===== src/rtl/frame_fetch.sv =====
// frame_fetch: reads one IMG_W x IMG_H frame from a synchronous memory and streams it
// over valid/ready, tagging each word with start-of-line, end-of-line and end-of-frame.
module frame_fetch #(
    parameter int DATA_W    = 32,
    parameter int ADDR_W    = 7,
    parameter int IMG_W     = 8,
    parameter int IMG_H     = 4,
    parameter int BASE_ADDR = 0
) (
    input  logic              clk,
    input  logic              rst_n,
    input  logic              start,
    output logic              busy,
    output logic              done,
    output logic              mem_rd_en,
    output logic [ADDR_W-1:0] mem_addr,
    input  logic [DATA_W-1:0] mem_rd_data,
    output logic              pix_valid,
    input  logic              pix_ready,
    output logic [DATA_W-1:0] pix_data,
    output logic              pix_sol,
    output logic              pix_eol,
    output logic              pix_eof
);
    localparam int N     = IMG_W * IMG_H;
    localparam int IDX_W = $clog2(N + 1);
    localparam int COL_W = (IMG_W > 1) ? $clog2(IMG_W) : 1;
    localparam int ROW_W = (IMG_H > 1) ? $clog2(IMG_H) : 1;

    if (N > (1 << ADDR_W)) begin : g_size_check
        $error("frame_fetch: IMG_W*IMG_H exceeds the memory address space");
    end

    typedef enum logic [1:0] {S_IDLE, S_FETCH, S_DRAIN, S_DONE} state_t;

    state_t            state_q, state_d;
    logic [IDX_W-1:0]  rd_idx_q, rd_idx_d;
    logic [COL_W-1:0]  col_q, col_d;
    logic [ROW_W-1:0]  row_q, row_d;
    logic              inflight_q, inflight_d;
    logic [2:0]        infl_flags_q, infl_flags_d;   // {sol, eol, eof}
    logic [1:0]        count_q, count_d;
    logic [DATA_W-1:0] fifo_data_q [2];
    logic [DATA_W-1:0] fifo_data_d [2];
    logic [2:0]        fifo_flags_q [2];
    logic [2:0]        fifo_flags_d [2];

    logic              issue;
    logic              pop;
    logic [2:0]        rd_flags;
    logic [2:0]        head_flags;

    // The word returning from memory acts as the FIFO head when the FIFO is empty, so
    // a full-rate stream never has to land in the buffer before it is handed off.
    always_comb begin
        rd_flags   = '0;
        pix_data   = '0;
        head_flags = '0;
        rd_flags[2] = (col_q == '0);
        rd_flags[1] = (col_q == COL_W'(IMG_W - 1));
        rd_flags[0] = rd_flags[1] && (row_q == ROW_W'(IMG_H - 1));
        issue     = (state_q == S_FETCH) && ((count_q + {1'b0, inflight_q}) < 2'd2);
        pix_valid = (count_q != 2'd0) || inflight_q;
        if (count_q != 2'd0) begin
            pix_data   = fifo_data_q[0];
            head_flags = fifo_flags_q[0];
        end else if (inflight_q) begin
            pix_data   = mem_rd_data;
            head_flags = infl_flags_q;
        end
        pop = pix_valid && pix_ready;

        fifo_data_d  = fifo_data_q;
        fifo_flags_d = fifo_flags_q;
        count_d      = count_q;
        if (pop && count_q != 2'd0) begin
            fifo_data_d[0]  = fifo_data_q[1];
            fifo_flags_d[0] = fifo_flags_q[1];
            count_d         = count_q - 2'd1;
        end
        if (inflight_q && !(pop && count_q == 2'd0)) begin
            fifo_data_d[count_d[0]]  = mem_rd_data;
            fifo_flags_d[count_d[0]] = infl_flags_q;
            count_d                  = count_d + 2'd1;
        end
        inflight_d   = issue;
        infl_flags_d = rd_flags;
    end

    always_comb begin
        state_d  = state_q;
        rd_idx_d = rd_idx_q;
        col_d    = col_q;
        row_d    = row_q;
        case (state_q)
            S_IDLE:  if (start) state_d = S_FETCH;
            S_FETCH: if (issue && rd_flags[0]) state_d = S_DRAIN;
            S_DRAIN: if (pop && head_flags[0]) state_d = S_DONE;
            S_DONE: begin
                state_d  = S_IDLE;
                rd_idx_d = '0;
                col_d    = '0;
                row_d    = '0;
            end
            default: state_d = S_IDLE;
        endcase
        if (issue) begin
            rd_idx_d = rd_idx_q + IDX_W'(1);
            if (col_q == COL_W'(IMG_W - 1)) begin
                col_d = '0;
                row_d = row_q + ROW_W'(1);
            end else begin
                col_d = col_q + COL_W'(1);
            end
        end
    end

    always_ff @(posedge clk or negedge rst_n) begin
        if (!rst_n) begin
            state_q      <= S_IDLE;
            rd_idx_q     <= '0;
            col_q        <= '0;
            row_q        <= '0;
            inflight_q   <= 1'b0;
            infl_flags_q <= '0;
            count_q      <= '0;
            for (int i = 0; i < 2; i++) begin
                fifo_data_q[i]  <= '0;
                fifo_flags_q[i] <= '0;
            end
        end else begin
            state_q      <= state_d;
            rd_idx_q     <= rd_idx_d;
            col_q        <= col_d;
            row_q        <= row_d;
            inflight_q   <= inflight_d;
            infl_flags_q <= infl_flags_d;
            count_q      <= count_d;
            fifo_data_q  <= fifo_data_d;
            fifo_flags_q <= fifo_flags_d;
        end
    end

    assign mem_rd_en = issue;
    assign mem_addr  = ADDR_W'(BASE_ADDR) + ADDR_W'(rd_idx_q);
    assign busy      = (state_q == S_FETCH) || (state_q == S_DRAIN);
    assign done      = (state_q == S_DONE);
    assign pix_sol   = head_flags[2];
    assign pix_eol   = head_flags[1];
    assign pix_eof   = head_flags[0];
endmodule


===== config.mk =====
export PLATFORM = ihp-sg13g2
export DESIGN_NAME = frame_fetch
export DESIGN_NICKNAME = d
export VERILOG_FILES = /design/src/rtl/frame_fetch.sv
export SDC_FILE = /design/constraint.sdc
export NUM_CORES = 1
export LEC_CHECK = 0
export ABC_AREA = 1
export BUFFER_PORTS_ARGS = -buffer_cell sg13g2_buf_1
export CAP_MARGIN = 10
export CELL_PAD_IN_SITES_DETAIL_PLACEMENT = 1
export CELL_PAD_IN_SITES_GLOBAL_PLACEMENT = 2
export CORE_ASPECT_RATIO = 1.4
export CORE_MARGIN = 24
export CORE_UTILIZATION = 39
export DETAILED_ROUTE_END_ITERATION = 6
export PLACE_DENSITY_LB_ADDON = 0.1
export SYNTH_ARGS = -nofsm -noshare
export SYNTH_HDL_FRONTEND = slang
export SYNTH_SLANG_ARGS = --single-unit

===== constraint.sdc =====
create_clock -name clk -period 2.2 [get_ports clk]
set_input_delay 0.11 -clock clk [delete_from_list [all_inputs] [get_ports clk]]
set_output_delay 0.11 -clock clk [all_outputs]
set_load 0.1 [all_outputs]

Word level (Yosys, flattened, before mapping)
Index checks and enable logic that the tools add are counted.
{"block": "op_classes", "n_addsub": 6, "n_mul": 0, "div": 0, "order_cmp": 3, "eq_ne": 8, "shifts": 0, "n_mux": 28, "bitwise": 1, "reduce_logical": 18}
{"op": "2-to-1 mux 32 bit", "count": 4}
{"op": "bitwise mux 64 bit", "count": 1}
{"op": "2-to-1 mux 64 bit", "count": 1}
{"op": "demux 32 bit (select 1 bit)", "count": 1}
{"op": "2-to-1 mux 3 bit", "count": 7}
{"op": "2-to-1 mux 6 bit", "count": 3}
{"op": "2-to-1 mux 2 bit", "count": 8}
{"op": "logical AND 1 bit", "count": 9}
{"op": "case mux 2 bit (4 select lines)", "count": 1}
{"op": "adder 6 x 1 -> 6 bit (second input constant)", "count": 1}
{"op": "bitwise mux 6 bit", "count": 1}
{"op": "equality test 2 bit (second input constant)", "count": 3}
{"op": "adder 2 x 1 -> 2 bit (second input constant)", "count": 2}
{"op": "zero test 2 bit", "count": 2}
{"op": "inequality test 2 bit (second input constant)", "count": 2}
{"op": "nonzero test 2 bit", "count": 2}
{"op": "adder 3 x 1 -> 3 bit (second input constant)", "count": 1}
{"op": "demux 3 bit (select 1 bit)", "count": 1}
{"op": "equality test 3 bit (second input constant)", "count": 1}
{"op": "zero test 3 bit", "count": 1}
{"op": "AND reduction 3 bit", "count": 1}
{"op": "adder 2 x 1 -> 2 bit", "count": 1}
{"op": "equality test 2 x 1 -> 1 bit (second input constant)", "count": 1}
{"op": "greater-or-equal comparator 2 bit (second input constant)", "count": 1}
{"op": "7 further kinds", "count": 8}
{"block": "totals", "regBits": 89, "latch_bits": 0, "mem_bits_rw": 0, "mem_bits_ro": 0, "input_bits": 36, "out_inout_bits": 46, "word_cells": 75, "mem_count": 0}

Depth between registers and ports, before layout
Gate-level depths: netlist of the first run.
{"block": "depth", "ltp_word": 12, "depth_mapped": 10, "mapped_depth_nobuf": 7}

Worst setup path before layout of the first run
Ideal clock, no wire load.
{"block": "synth_path", "path_type": "reg-to-reg", "startpoint": "register count_q[0]", "endpoint": "register state_q[0]", "setup_time_ns": 0.117, "arrival_time_ns": 1.281, "required_ns": 2.083, "slack_ns": 0.802, "path_stages_with_launch": 8, "path_buffers": 0, "period_less_slack_ns": 1.398, "cell_sequence": "dfrbpq_1 nor2_2 nor2_1 a21oi_1 nand2_1 nand2_1 nand2_1 nand2_1"}
{"block": "synth_between", "elab_cells_between_ends": 12, "cone_classes": "add/sub: 1; order compare: 1; eq/ne: 2; mux: 1; reduce/logical: 7"}
{"element": "start, declared", "line": "42", "text": "logic [1:0] count_q, count_d;"}
{"element": "start signal, assigned", "line": "138", "text": "count_q <= count_d;"}
{"element": "nonzero test 2 bit", "line": "64", "text": "if (count_q != 2'd0) begin"}
{"element": "2-to-1 mux 3 bit", "line": "64"}
{"element": "via pix_eof", "line": "23", "text": "output logic pix_eof"}
{"element": "logical AND 1 bit", "line": "98", "text": "S_DRAIN: if (pop && head_flags[0]) state_d = S_DONE;"}
{"element": "inequality test 2 bit (no line)"}
{"element": "AND reduction 3 bit (no line)"}
{"element": "end signal, assigned", "line": "132", "text": "state_q <= state_d;"}
{"element": "end, declared", "line": "36", "text": "state_t state_q, state_d;"}
The timed path passes the listed nets, and every way through them passes these cells.
A chain may end at the register's enable or synchronous reset.

Worst setup path in the final report of the first run
{"block": "layout_path", "startpoint": "register count_q[0]", "endpoint": "output port pix_data[12]"}
{"block": "layout_between", "elab_chain_len": 2}
{"element": "nonzero test 2 bit", "line": "64"}
{"element": "2-to-1 mux 32 bit", "line": "64"}
{"element": "end, declared", "line": "20", "text": "output logic [DATA_W-1:0] pix_data,"}
No other way between the ends.

==> reports/qor.csv, run 1 <==
stage,metric,value,unit
clock_network,cts_sinks,89,
setup_path,critPathKind,register to primary output,
detailed_routing,wl_metal4,307,um
sta,skew,5.55,ps
flow_run,drv_cap,0,
detailed_routing,drt_iter0_markers,168,
hold_path,hold_path_class,primary input to register,
global_routing,grt_usage,7.15,%
die,initial_utilization,40.2,%
die,core,0.0222,mm^2
die,die_y,227,um
setup_path,r2r_cells,8,
sta,fmax,537,MHz
clock_network,root_buffer,buf_8,
power_and_ir_drop,clock_power_share,17.5,%
layout,drive_above_1_share,5.94,%
setup_path,cp-startpoint,count_q[0]$_DFF_PN0_,
setup_path,crit_arrival,1750,ps
detailed_routing,drt-total-wl,20700,um
detailed_routing,first_pass_iters,4,
synthesis,synthesis.instances,645,
detailed_routing,wl_metal2,11800,um
detailed_routing,via_count,4425,
setup_path,start_kind,register,
synthesis,synth.area.top_cells,"dfrbpq_1 (49%), nand2_1 (14%), nor3_1 (7.2%)",
synthesis,ys.flop_type,dfrbpq_1,
placed_design,dp_hpwl,16400,um
sta,drv_fanout,1,
synthesis,synth_warnings,1,
synthesis,yosysSeqAreaShare,48.8,%
setup_path,critPathCapture,pix_data[12],
clock_network,post-cts-setup-buffers,0,
die,die_x,176,um
clock_network,cts_tree,built,
global_routing,grt_pass1_vias,4786,
setup_path,r2r_start,count_q[0]$_DFF_PN0_,
layout,layoutNonFillerInstCount,791,
synthesis,synthesis.area,0.00893,mm^2
synthesis,netlist.area_leader.share,48.8,%
synthesis,ys_types,21,
sta,hold_viol_final,0,
global_routing,grt_pass1_wl,32600,um
die,die_area,0.0399,mm^2
setup_path,cp.required,2090,ps
setup_path,critical_path.reg2reg.endpoint,fifo_data_q[17]$_DFFE_PN0P_,
power_and_ir_drop,switchingPower,3.96,mW
detailed_routing,metal3_wirelength,8550,um
power_and_ir_drop,switching_share,42.8,%
global_routing,grt_antenna_before_repair,0,
detailed_routing,antenna_left,0,
synthesis,yosysTopAreaCell,dfrbpq_1,
global_routing,grt_max_degree,17,
clock_network,numCtsBuffers,17,
sta,final.min_clock_period,1860,ps
detailed_routing,drc_errors,0,
synthesis,synth_nets,681,
placed_design,place_congestion,0.509,
layout,num_antenna_cells,0,
clock_network,htreeDepth,4,
layout,nets,822,
die,fp-row-count,46,
die,ioPinCount,82,
setup_path,worstPathMaxFanout,7,
sta,min_period_over_period,84.6,%
detailed_routing,top_layer,Metal4,
detailed_routing,drt-wirelength-per-cell,26.1,um
sta,finalMaxSlewViolations,0,
sta,slew_headroom,82.7,%
outcome,status,"finished, violations left",
sta,rsz0062_at_grt,false,
layout,final_area,0.0106,mm^2
sta,finalSetupViolCount,0,
power_and_ir_drop,peakVddDrop,11200,uV
setup_path,regToRegSetupSlack,590,ps
placed_design,post-place-ws,573,ps
power_and_ir_drop,seq_power_share,38.0,%
placed_design,port_buffers,80,
synthesis,syn_avg_cell_area,13.9,um^2
sta,final.setup.tns,0,ps
setup_path,endpoint_kind,primary output,
detailed_routing,viasPerCell,5.59,
clock_network,cts.clk_slew.worst_paths,30,ps
outcome,violations,max-fanout violations,
placed_design,dpl-instance-area,0.00955,mm^2
power_and_ir_drop,power_frac_comb,44.5,%
die,tapcell.inserted,0,
clock_network,clockBufferDepth,2,
sta,tightestPinTransition,434,ps
global_routing,grt_overflow,0,
placed_design,place_inst,752,
power_and_ir_drop,cellPowerDensity,875,mW/mm^2
power_and_ir_drop,leakagePower,703,nW
power_and_ir_drop,internal_power,5.30,mW
clock_network,insertion_delay,300,ps
layout,area_growth,18.4,%
synthesis,ys_seq_elements,89,
sta,fin_ws,338,ps
[per-stage QoR]
step / power, mW / utilization, % / hold slack [ps]
3_3_place_gp: 7.61 / 43.0 / 258
3_5_place_dp: 7.71 / 43.0 / 265
2_1_floorplan: 6.83 / - / 207
4_1_cts: 9.37 / 47.6 / 1.18
6_report: 9.25 / 47.6 / 9.77
5_1_grt: 9.78 / 47.6 / 7.95
[synthesized netlist by cell type, types with 7 or more instances]
library cell / n
buf_8: 12
inv_1: 83
nor3_1: 71
buf_2: 7
o21ai_1: 8
a21oi_1: 8
nand2_1: 172
buf_1: 21
nand3_1: 41
nor2_1: 82
dfrbpq_1: 89
a21o_1: 35
[power groups by stage]
stage | logic (mW) | clock network (mW) | registers (mW)
after floorplan | 3.23 | 0 | 3.60
after global placement | 4.09 | 0 | 3.52
after detailed placement | 4.17 | 0 | 3.54
after CTS | 4.20 | 1.64 | 3.52
after global routing | 4.50 | 1.71 | 3.57
final | 4.12 | 1.62 | 3.52
[worst min path at each step]
stage	startpoint	endpoint	slack, ps	cells past startpoint
detailed placement	col_q[2]$_DFFE_PN0P_	infl_flags_q[2]$_DFF_PN0_	270	1
finish	mem_rd_data[2]	fifo_data_q[2]$_DFFE_PN0P_	10	3
CTS	mem_rd_data[11]	fifo_data_q[11]$_DFFE_PN0P_	1	3
global placement	col_q[2]$_DFFE_PN0P_	infl_flags_q[2]$_DFF_PN0_	260	1
global route	mem_rd_data[12]	fifo_data_q[12]$_DFFE_PN0P_	8	3
floorplan	rst_n	col_q[0]$_DFFE_PN0P_	210	0
[critical path: stages (launching register included)]
cell and delay [ps]:
dfrbpq_1 210, nor2_2 140, inv_4 70, buf_1 160, buf_1 150, buf_1 150, nor3_1 120, a21o_1 100
buf_1 340
[cell families (layout without fill, tap and decap cells)]
logic type / after synthesis / in the layout / synth area share (%)
AO/OA/AOI/OAI: 51 / 51 / 6.60
buffers and inverters: 126 / 272 / 10.9
XOR/XNOR: 5 / 5 / 0.812
other: 1 / 1 / 0.0812
flip-flops: 89 / 89 / 48.8
AND/OR/NAND/NOR: 373 / 373 / 32.8
[timing repair]
item / 4_1_cts / 5_1_grt
hold buffers: 14 / 1
gates resized for setup: 0 / 0
endpoints found under the hold margin: 14 / 1
[layer usage]
layer	vias to the layer above	track usage (%)
Metal4	0	0
Metal2	2029	18.9
Metal5	-	0
Metal1	2374	-
Metal3	22	10.6
[final cells by class]
type	instances	area, um^2
inverter	86	477
sequential	89	4360
timing repair buffer	162	1360
clock buffer	17	749
multi-input combinational	429	3590
clock inverter	7	38.1
fill	1620	11600
tie	1	7.26
[flip-flops by register name, indices dropped and copies added, names as in the netlist]
signal / cells
col_q: 3
count_q: 2
fifo_data_q: 64
fifo_flags_q: 6
infl_flags_q: 3
inflight_q: 1
rd_idx_q: 6
row_q: 2
state_q: 2
[cells in the final DEF (no fill, tap or decap)]
cell and instances:
dlygate4sd3_1 15, buf_16 16, nand2_1 172, dfrbpq_1 89
buf_2 24, a21o_1 35, o21ai_1 8, inv_1 90
xnor2_1 4, nand2_2 2, nand2b_1 2, buf_8 1
inv_4 1, inv_2 2, xor2_1 1, buf_1 123
nor2_1 82, nor2b_1 2, nor2_2 1, a21oi_1 8
nor3_1 71, nand3_1 41, tielo 1
Note: power is estimated with default switching activity, not from simulation.
==> run 2, diff against run 1 <==
--- a/config.mk
+++ b/config.mk
@@ -12,7 +12,7 @@
 export CELL_PAD_IN_SITES_GLOBAL_PLACEMENT = 2
 export CORE_ASPECT_RATIO = 1.4
 export CORE_MARGIN = 24
-export CORE_UTILIZATION = 39
+export CORE_UTILIZATION = 36
 export DETAILED_ROUTE_END_ITERATION = 6
 export PLACE_DENSITY_LB_ADDON = 0.1
 export SYNTH_ARGS = -nofsm -noshare
==> constraint.sdc (replaced) <==
create_clock -name clk -period 1.8 [get_ports clk]
set_input_delay 0.09 -clock clk [delete_from_list [all_inputs] [get_ports clk]]
set_output_delay 0.09 -clock clk [all_outputs]
set_load 0.1 [all_outputs]
==> run 2 against run 1 <==
The run still ends with max-fanout violations unresolved. Flip-flop and latch count unchanged. Global-route usage shrank 0.33 points. Non-clock buffer count is 22 higher. Combinational power rose by 44%. Clock power increased by 22%. Sequential share of layout area fell by 3.0 points. Total power increased by 32%. Largest cell class unchanged. Highest routed layer unchanged.
==> reports/qor.csv, run 2 (synthesis gave the netlist of run 1 again) <==
stage,metric,value,unit,change
outcome,status,"finished, violations left",,
outcome,violations,max-fanout violations,,
global_routing,grt_antenna_before_repair,0,,unchanged
layout,layout_common_cells,"nand2_1 (172), buf_1 (110), inv_1 (90)",,
layout,final_common_cell,nand2_1,,
setup_path,critPathKind,register to primary output,,
sta,hold_viol_final,0,,unchanged
detailed_routing,drc_errors,0,,unchanged
clock_network,cts.clk_slew.worst_paths,30,ps,about the same
detailed_routing,drt-wirelength-per-cell,25.4,um,-2.7%
setup_path,crit_top_cell,buf_2,,
clock_network,insertion_delay,310,ps,about the same
clock_network,htreeDepth,4,,unchanged
placed_design,port_buffers,80,,unchanged
detailed_routing,drt_iter0_markers,133,,-21%
detailed_routing,via_count,4477,,+1.2%
sta,fmax,635,MHz,
layout,drive_above_1_share,8.36,%,+2.4 points
die,die_x,181,um,+3.0%
global_routing,grt_overflow,0,,unchanged
sta,holdWs,23.5,ps,+13.7 ps
sta,tightestPinTransition,439,ps,+4.63 ps
placed_design,post-place-ws,421,ps,-152 ps
hold_path,hold_path_depth,3,,unchanged
die,ioPinCount,82,,unchanged
sta,min_period_over_period,87.4,%,
layout,largestRegisters,"fifo_data_q (64), fifo_flags_q (6), rd_idx_q (6)",,
clock_network,clockBufferDepth,2,,unchanged
clock_network,numCtsBuffers,17,,unchanged
global_routing,grt_pass1_vias,4974,,+3.9%
placed_design,dpl-instance-area,0.0101,mm^2,+6.2%
sta,final.setup.tns,0,ps,unchanged
global_routing,grt_max_degree,17,,unchanged
power_and_ir_drop,peakVddDrop,12800,uV,+15%
sta,fin_ws,226,ps,-112 ps
placed_design,place_congestion,0.514,,+1.0%
clock_network,cts_sinks,89,,unchanged
die,core,0.0241,mm^2,+8.7%
layout,area_growth,27.7,%,
sta,finalMaxSlewViolations,0,,unchanged
clock_network,post-cts-setup-buffers,0,,unchanged
setup_path,cp.required,1710,ps,-380 ps
setup_path,path_cells,"nor2_2, inv_4, buf_1, buf_2, buf_2, nor3_1, a21o_1, buf_4",,
global_routing,grt_pass1_wl,33100,um,+1.8%
layout,num_antenna_cells,0,,unchanged
placed_design,dp_hpwl,16400,um,-0.19%
sta,slew_headroom,82.5,%,-0.18 points
detailed_routing,viasPerCell,5.51,,-1.6%
setup_path,worstPathMaxFanout,8,,+1
layout,largest-register,fifo_data_q,,
layout,largest_reg_flops,64,,unchanged
setup_path,endpoint_kind,primary output,,
setup_path,r2r_cells,9,,+1
setup_path,cpPeakStageDelay,220,ps,-120 ps
sta,rsz0062_at_grt,false,,
die,fp-row-count,48,,+4.3%
clock_network,cts_tree,built,,
layout,final_area,0.0114,mm^2,+7.9%
clock_network,root_buffer,buf_8,,
layout,nets,844,,+2.7%
detailed_routing,drt-total-wl,20700,um,about the same
die,die_area,0.0425,mm^2,+6.3%
sta,final.min_clock_period,1570,ps,
hold_path,hold_path_class,primary input to register,,
setup_path,cpMaxStageDelayCell,dfrbpq_1,,
detailed_routing,first_pass_iters,4,,unchanged
die,die_y,234,um,+3.2%
layout,finish.utilization,47.3,%,-0.35 points
setup_path,regToRegSetupSlack,460,ps,-130 ps
sta,finalSetupViolCount,0,,unchanged
setup_path,crit_arrival,1480,ps,-270 ps
global_routing,grt_usage,6.82,%,-0.33 points
sta,skew,22.1,ps,+16.5 ps
power_and_ir_drop,cellPowerDensity,1070,mW/mm^2,+22%
detailed_routing,antenna_left,0,,unchanged
flow_run,drv_cap,0,,unchanged
setup_path,start_kind,register,,
power_and_ir_drop,leakagePower,797,nW,+13%
die,tapcell.inserted,0,,unchanged
sta,drv_fanout,1,,unchanged
die,initial_utilization,37.0,%,-3.2 points
==> run 2: changes by cell type in the layout (fill, tap and decap cells not counted), sizes merged <==
cell | previous run | this run
buf | 164 | 172
dlygate4sd3 | 15 | 29
==> run 2: worst max-delay path, delay by kind of cell (launching register included) <==
family	cells	cell delay [ps]
buffers and inverters	5	600
and+or+nand+nor	2	250
DFF	1	220
AOI/OAI and AO/OA	1	100
==> run 2: final timing paths <==
kind	start	end
max in group asynchronous	rst_n	fifo_data_q[55]$_DFF_PN0_
worst min register to register	fifo_flags_q[1]$_DFFE_PN0P_	fifo_flags_q[1]$_DFFE_PN0P_
min in group asynchronous	rst_n	fifo_data_q[62]$_DFF_PN0_
worst max-delay path	count_q[0]$_DFF_PN0_	pix_data[15]
worst min-delay path	mem_rd_data[18]	fifo_data_q[18]$_DFFE_PN0P_
worst max register to register	count_q[0]$_DFF_PN0_	fifo_data_q[45]$_DFF_PN0_
==> run 2: timing repair <==
action                     in CTS  in global routing
setup endpoints to repair       0                 10
gates resized for setup         0                  4
hold buffers                   29                  0
hold endpoints to repair       29                  0
==> run 2: per-layer routing <==
layer / wire length, um / track usage [%] / part of all wire [%]
Metal2: 11600 / 17.6 / 56
Metal5: 0 / 0 / 0
Metal4: 172 / 0.127 / 0.83
Metal3: 8850 / 10.4 / 43
==> run 2: layout make-up <==
type / instances / area (um^2)
Clock inverter: 7 / 38.1
Fill cell: 1718 / 12700
Multi-Input combinational cell: 429 / 3590
Sequential cell: 89 / 4360
Tie cell: 1 / 7.26
Clock buffer: 17 / 749
Timing Repair Buffer: 184 / 2190
Inverter: 86 / 477
==> run 2: report_power, final <==
| part | switching [mW] | internal [mW] |
|---|---|---|
| Combinational | 3.99 | 1.94 |
| Clock | 0.638 | 1.34 |
| Sequential | 0.320 | 3.96 |
==> run 2: per-stage QoR <==
| stage | cells | power, mW |
|---|---|---|
| after global routing | 813 | 12.9 |
| final | 813 | 12.2 |
| after floorplan | 645 | 8.34 |
| after global placement | 760 | 10.2 |
| after CTS | 813 | 12.3 |
| after detailed placement | 760 | 10.3 |
==> run 3, diff against run 2 <==
--- a/config.mk
+++ b/config.mk
@@ -14,7 +14,9 @@
 export CORE_MARGIN = 24
 export CORE_UTILIZATION = 36
 export DETAILED_ROUTE_END_ITERATION = 6
+export HOLD_SLACK_MARGIN = 0.1
 export PLACE_DENSITY_LB_ADDON = 0.1
 export SYNTH_ARGS = -nofsm -noshare
 export SYNTH_HDL_FRONTEND = slang
 export SYNTH_SLANG_ARGS = --single-unit
+export TNS_END_PERCENT = 30
==> run 3 against run 2 <==
The run still ends with max-fanout violations unresolved. Flip-flop and latch count did not move. Critical path depth is the same. Sequential share of layout area shrank 0.27 points. Final cell count increased by 0.62%. Final area up 0.70%. First-iteration DRC count fell by 8.3%. Maximum frequency shrank 0.14%.
==> reports/qor.csv, run 3 (synthesis gave the netlist of run 1 again) <==
stage,metric,value,unit,change
detailed_routing,via_count,4505,,+0.63%
placed_design,dpl-instance-area,0.0101,mm^2,unchanged
layout,largest-register,fifo_data_q,,
clock_network,root_buffer,buf_8,,
sta,skew,22.1,ps,+0.0311 ps
sta,hold_viol_final,0,,unchanged
layout,fillerInstances,1716,,-0.12%
placed_design,place_inst,760,,unchanged
setup_path,regToRegSetupSlack,460,ps,about the same
setup_path,r2r_start,count_q[0]$_DFF_PN0_,,
power_and_ir_drop,p_total,12.2,mW,about the same
setup_path,start_kind,register,,
sta,slew_headroom,82.5,%,about the same
placed_design,dp_hpwl,16400,um,unchanged
outcome,violations,max-fanout violations,,
layout,layoutNonFillerInstCount,818,,+0.62%
clock_network,cts.clk_slew.worst_paths,30,ps,about the same
layout,layout_common_cells,"nand2_1 (172), buf_1 (111), inv_1 (90)",,
layout,num_antenna_cells,0,,unchanged
die,initial_utilization,37.0,%,unchanged
detailed_routing,drt-wirelength-per-cell,25.3,um,-0.37%
die,tapcell.inserted,0,,unchanged
clock_network,numCtsBuffers,17,,unchanged
die,ioPinCount,82,,unchanged
sta,finalSetupViolCount,0,,unchanged
sta,tightestPinTransition,439,ps,-0.165 ps
clock_network,cts_sinks,89,,unchanged
sta,finalMaxSlewViolations,0,,unchanged
hold_path,hold_path_class,primary input to asynchronous set/reset pin,,
global_routing,grt_usage,6.82,%,+0.0092 points
layout,final_common_cell,nand2_1,,
die,die_x,181,um,unchanged
setup_path,r2r_cells,8,,-1
clock_network,insertion_delay,310,ps,about the same
power_and_ir_drop,leakagePower,793,nW,-0.50%
detailed_routing,viasPerCell,5.51,,about the same
outcome,status,"finished, violations left",,
die,die_y,234,um,unchanged
global_routing,grt_antenna_before_repair,0,,unchanged
power_and_ir_drop,peakVddDrop,12800,uV,about the same
power_and_ir_drop,cellPowerDensity,1060,mW/mm^2,-0.69%
detailed_routing,antenna_left,0,,unchanged
clock_network,htreeDepth,4,,unchanged
placed_design,place_congestion,0.514,,unchanged
detailed_routing,drc_errors,0,,unchanged
sta,drv_fanout,1,,unchanged
layout,nets,849,,+0.59%
global_routing,grt_pass1_wl,33200,um,about the same
sta,final.min_clock_period,1580,ps,+2.19 ps
flow_run,drv_cap,0,,unchanged
layout,largestRegisters,"fifo_data_q (64), fifo_flags_q (6), rd_idx_q (6)",,
global_routing,grt_max_degree,17,,unchanged
clock_network,clockBufferDepth,2,,unchanged
global_routing,grt_pass1_vias,4981,,+0.14%
sta,min_period_over_period,87.6,%,+0.12 points
setup_path,worstPathMaxFanout,8,,unchanged
clock_network,post-cts-setup-buffers,0,,unchanged
sta,fin_ws,224,ps,-2.19 ps
placed_design,post-place-ws,421,ps,unchanged
detailed_routing,drt-total-wl,20700,um,+0.25%
sta,rsz0062_at_grt,false,,
sta,fmax,634,MHz,-0.14%
layout,drive_above_1_share,8.19,%,-0.17 points
setup_path,cp.required,1710,ps,about the same
detailed_routing,first_pass_iters,4,,unchanged
global_routing,grt_overflow,0,,unchanged
sta,final.setup.tns,0,ps,unchanged
setup_path,endpoint_kind,primary output,,
die,core,0.0241,mm^2,unchanged
setup_path,crit_arrival,1490,ps,about the same
layout,final_area,0.0115,mm^2,+0.70%
die,fp-row-count,48,,unchanged
clock_network,cts_tree,built,,
die,die_area,0.0425,mm^2,unchanged
layout,largest_reg_flops,64,,unchanged
setup_path,critPathKind,register to primary output,,
detailed_routing,drt_iter0_markers,122,,-8.3%
setup_path,critical_path.reg2reg.endpoint,fifo_data_q[49]$_DFF_PN0_,,
placed_design,port_buffers,80,,unchanged
layout,area_growth,28.6,%,
-- run 3: cell types whose count changed in the layout (fill, tap and decap cells not counted), sizes merged --
| cell | before | now |
|---|---|---|
| dlygate4sd3 | 29 | 34 |
-- run 3: metal layers --
layer | global-route usage (%) | up-vias | wire [um] | part of all wire [%]
Metal5 | 0 | - | 0 | 0
Metal4 | 0.116 | 0 | 143 | 0.69
Metal3 | 10.4 | 22 | 8880 | 43
Metal2 | 17.7 | 2056 | 11700 | 56
Metal1 | - | 2427 | - | -
-- run 3: final cells by class --
class | count | area (um^2) | share of cell area, %
multi-input combinational | 429 | 3590 | 31.3
timing repair buffer | 189 | 2270 | 19.7
tie | 1 | 7.26 | 0.0632
clock buffer | 17 | 749 | 6.52
clock inverter | 7 | 38.1 | 0.332
sequential | 89 | 4360 | 38.0
inverter | 86 | 477 | 4.15
-- run 3: critical path, cell delays in order, from the launching register on --
cell,delay [ps]
dfrbpq_1,220
nor2_2,140
inv_4,60
buf_1,130
buf_2,140
buf_2,120
nor3_1,110
a21o_1,100
buf_4,160
-- run 3: worst max path at each step --
stage / startpoint / to / slack [ps] / depth (start not counted)
final: count_q[0]$_DFF_PN0_ / pix_data[15] / 220 / 8
after CTS: count_q[0]$_DFF_PN0_ / pix_data[15] / 110 / 8
after global placement: count_q[0]$_DFF_PN0_ / fifo_data_q[47]$_DFF_PN0_ / 410 / 8
after floorplan: count_q[0]$_DFF_PN0_ / state_q[0]$_DFFE_PN0P_ / 400 / 7
after detailed placement: count_q[0]$_DFF_PN0_ / fifo_data_q[52]$_DFF_PN0_ / 420 / 8
after global routing: count_q[0]$_DFF_PN0_ / pix_data[11] / 20 / 8
-- run 3: what timing repair did --
item,CTS,global route
hold buffers,33,1
gates resized for setup,0,3
endpoints found under the hold margin,60,1
setup endpoints to repair,0,10
-- run 3: stage by stage --
| step | hold slack, ps | util (%) |
|---|---|---|
| floorplan | 187 | - |
| global placement | 273 | 42.0 |
| detailed placement | 278 | 42.0 |
| CTS | 119 | 47.5 |
| global route | 199 | 47.6 |
| finish | 161 | 47.6 |
-- run 3: where the power goes --
group	switching (mW)	internal, mW
combinational	3.99	1.94
sequential	0.320	3.96
clock	0.637	1.34
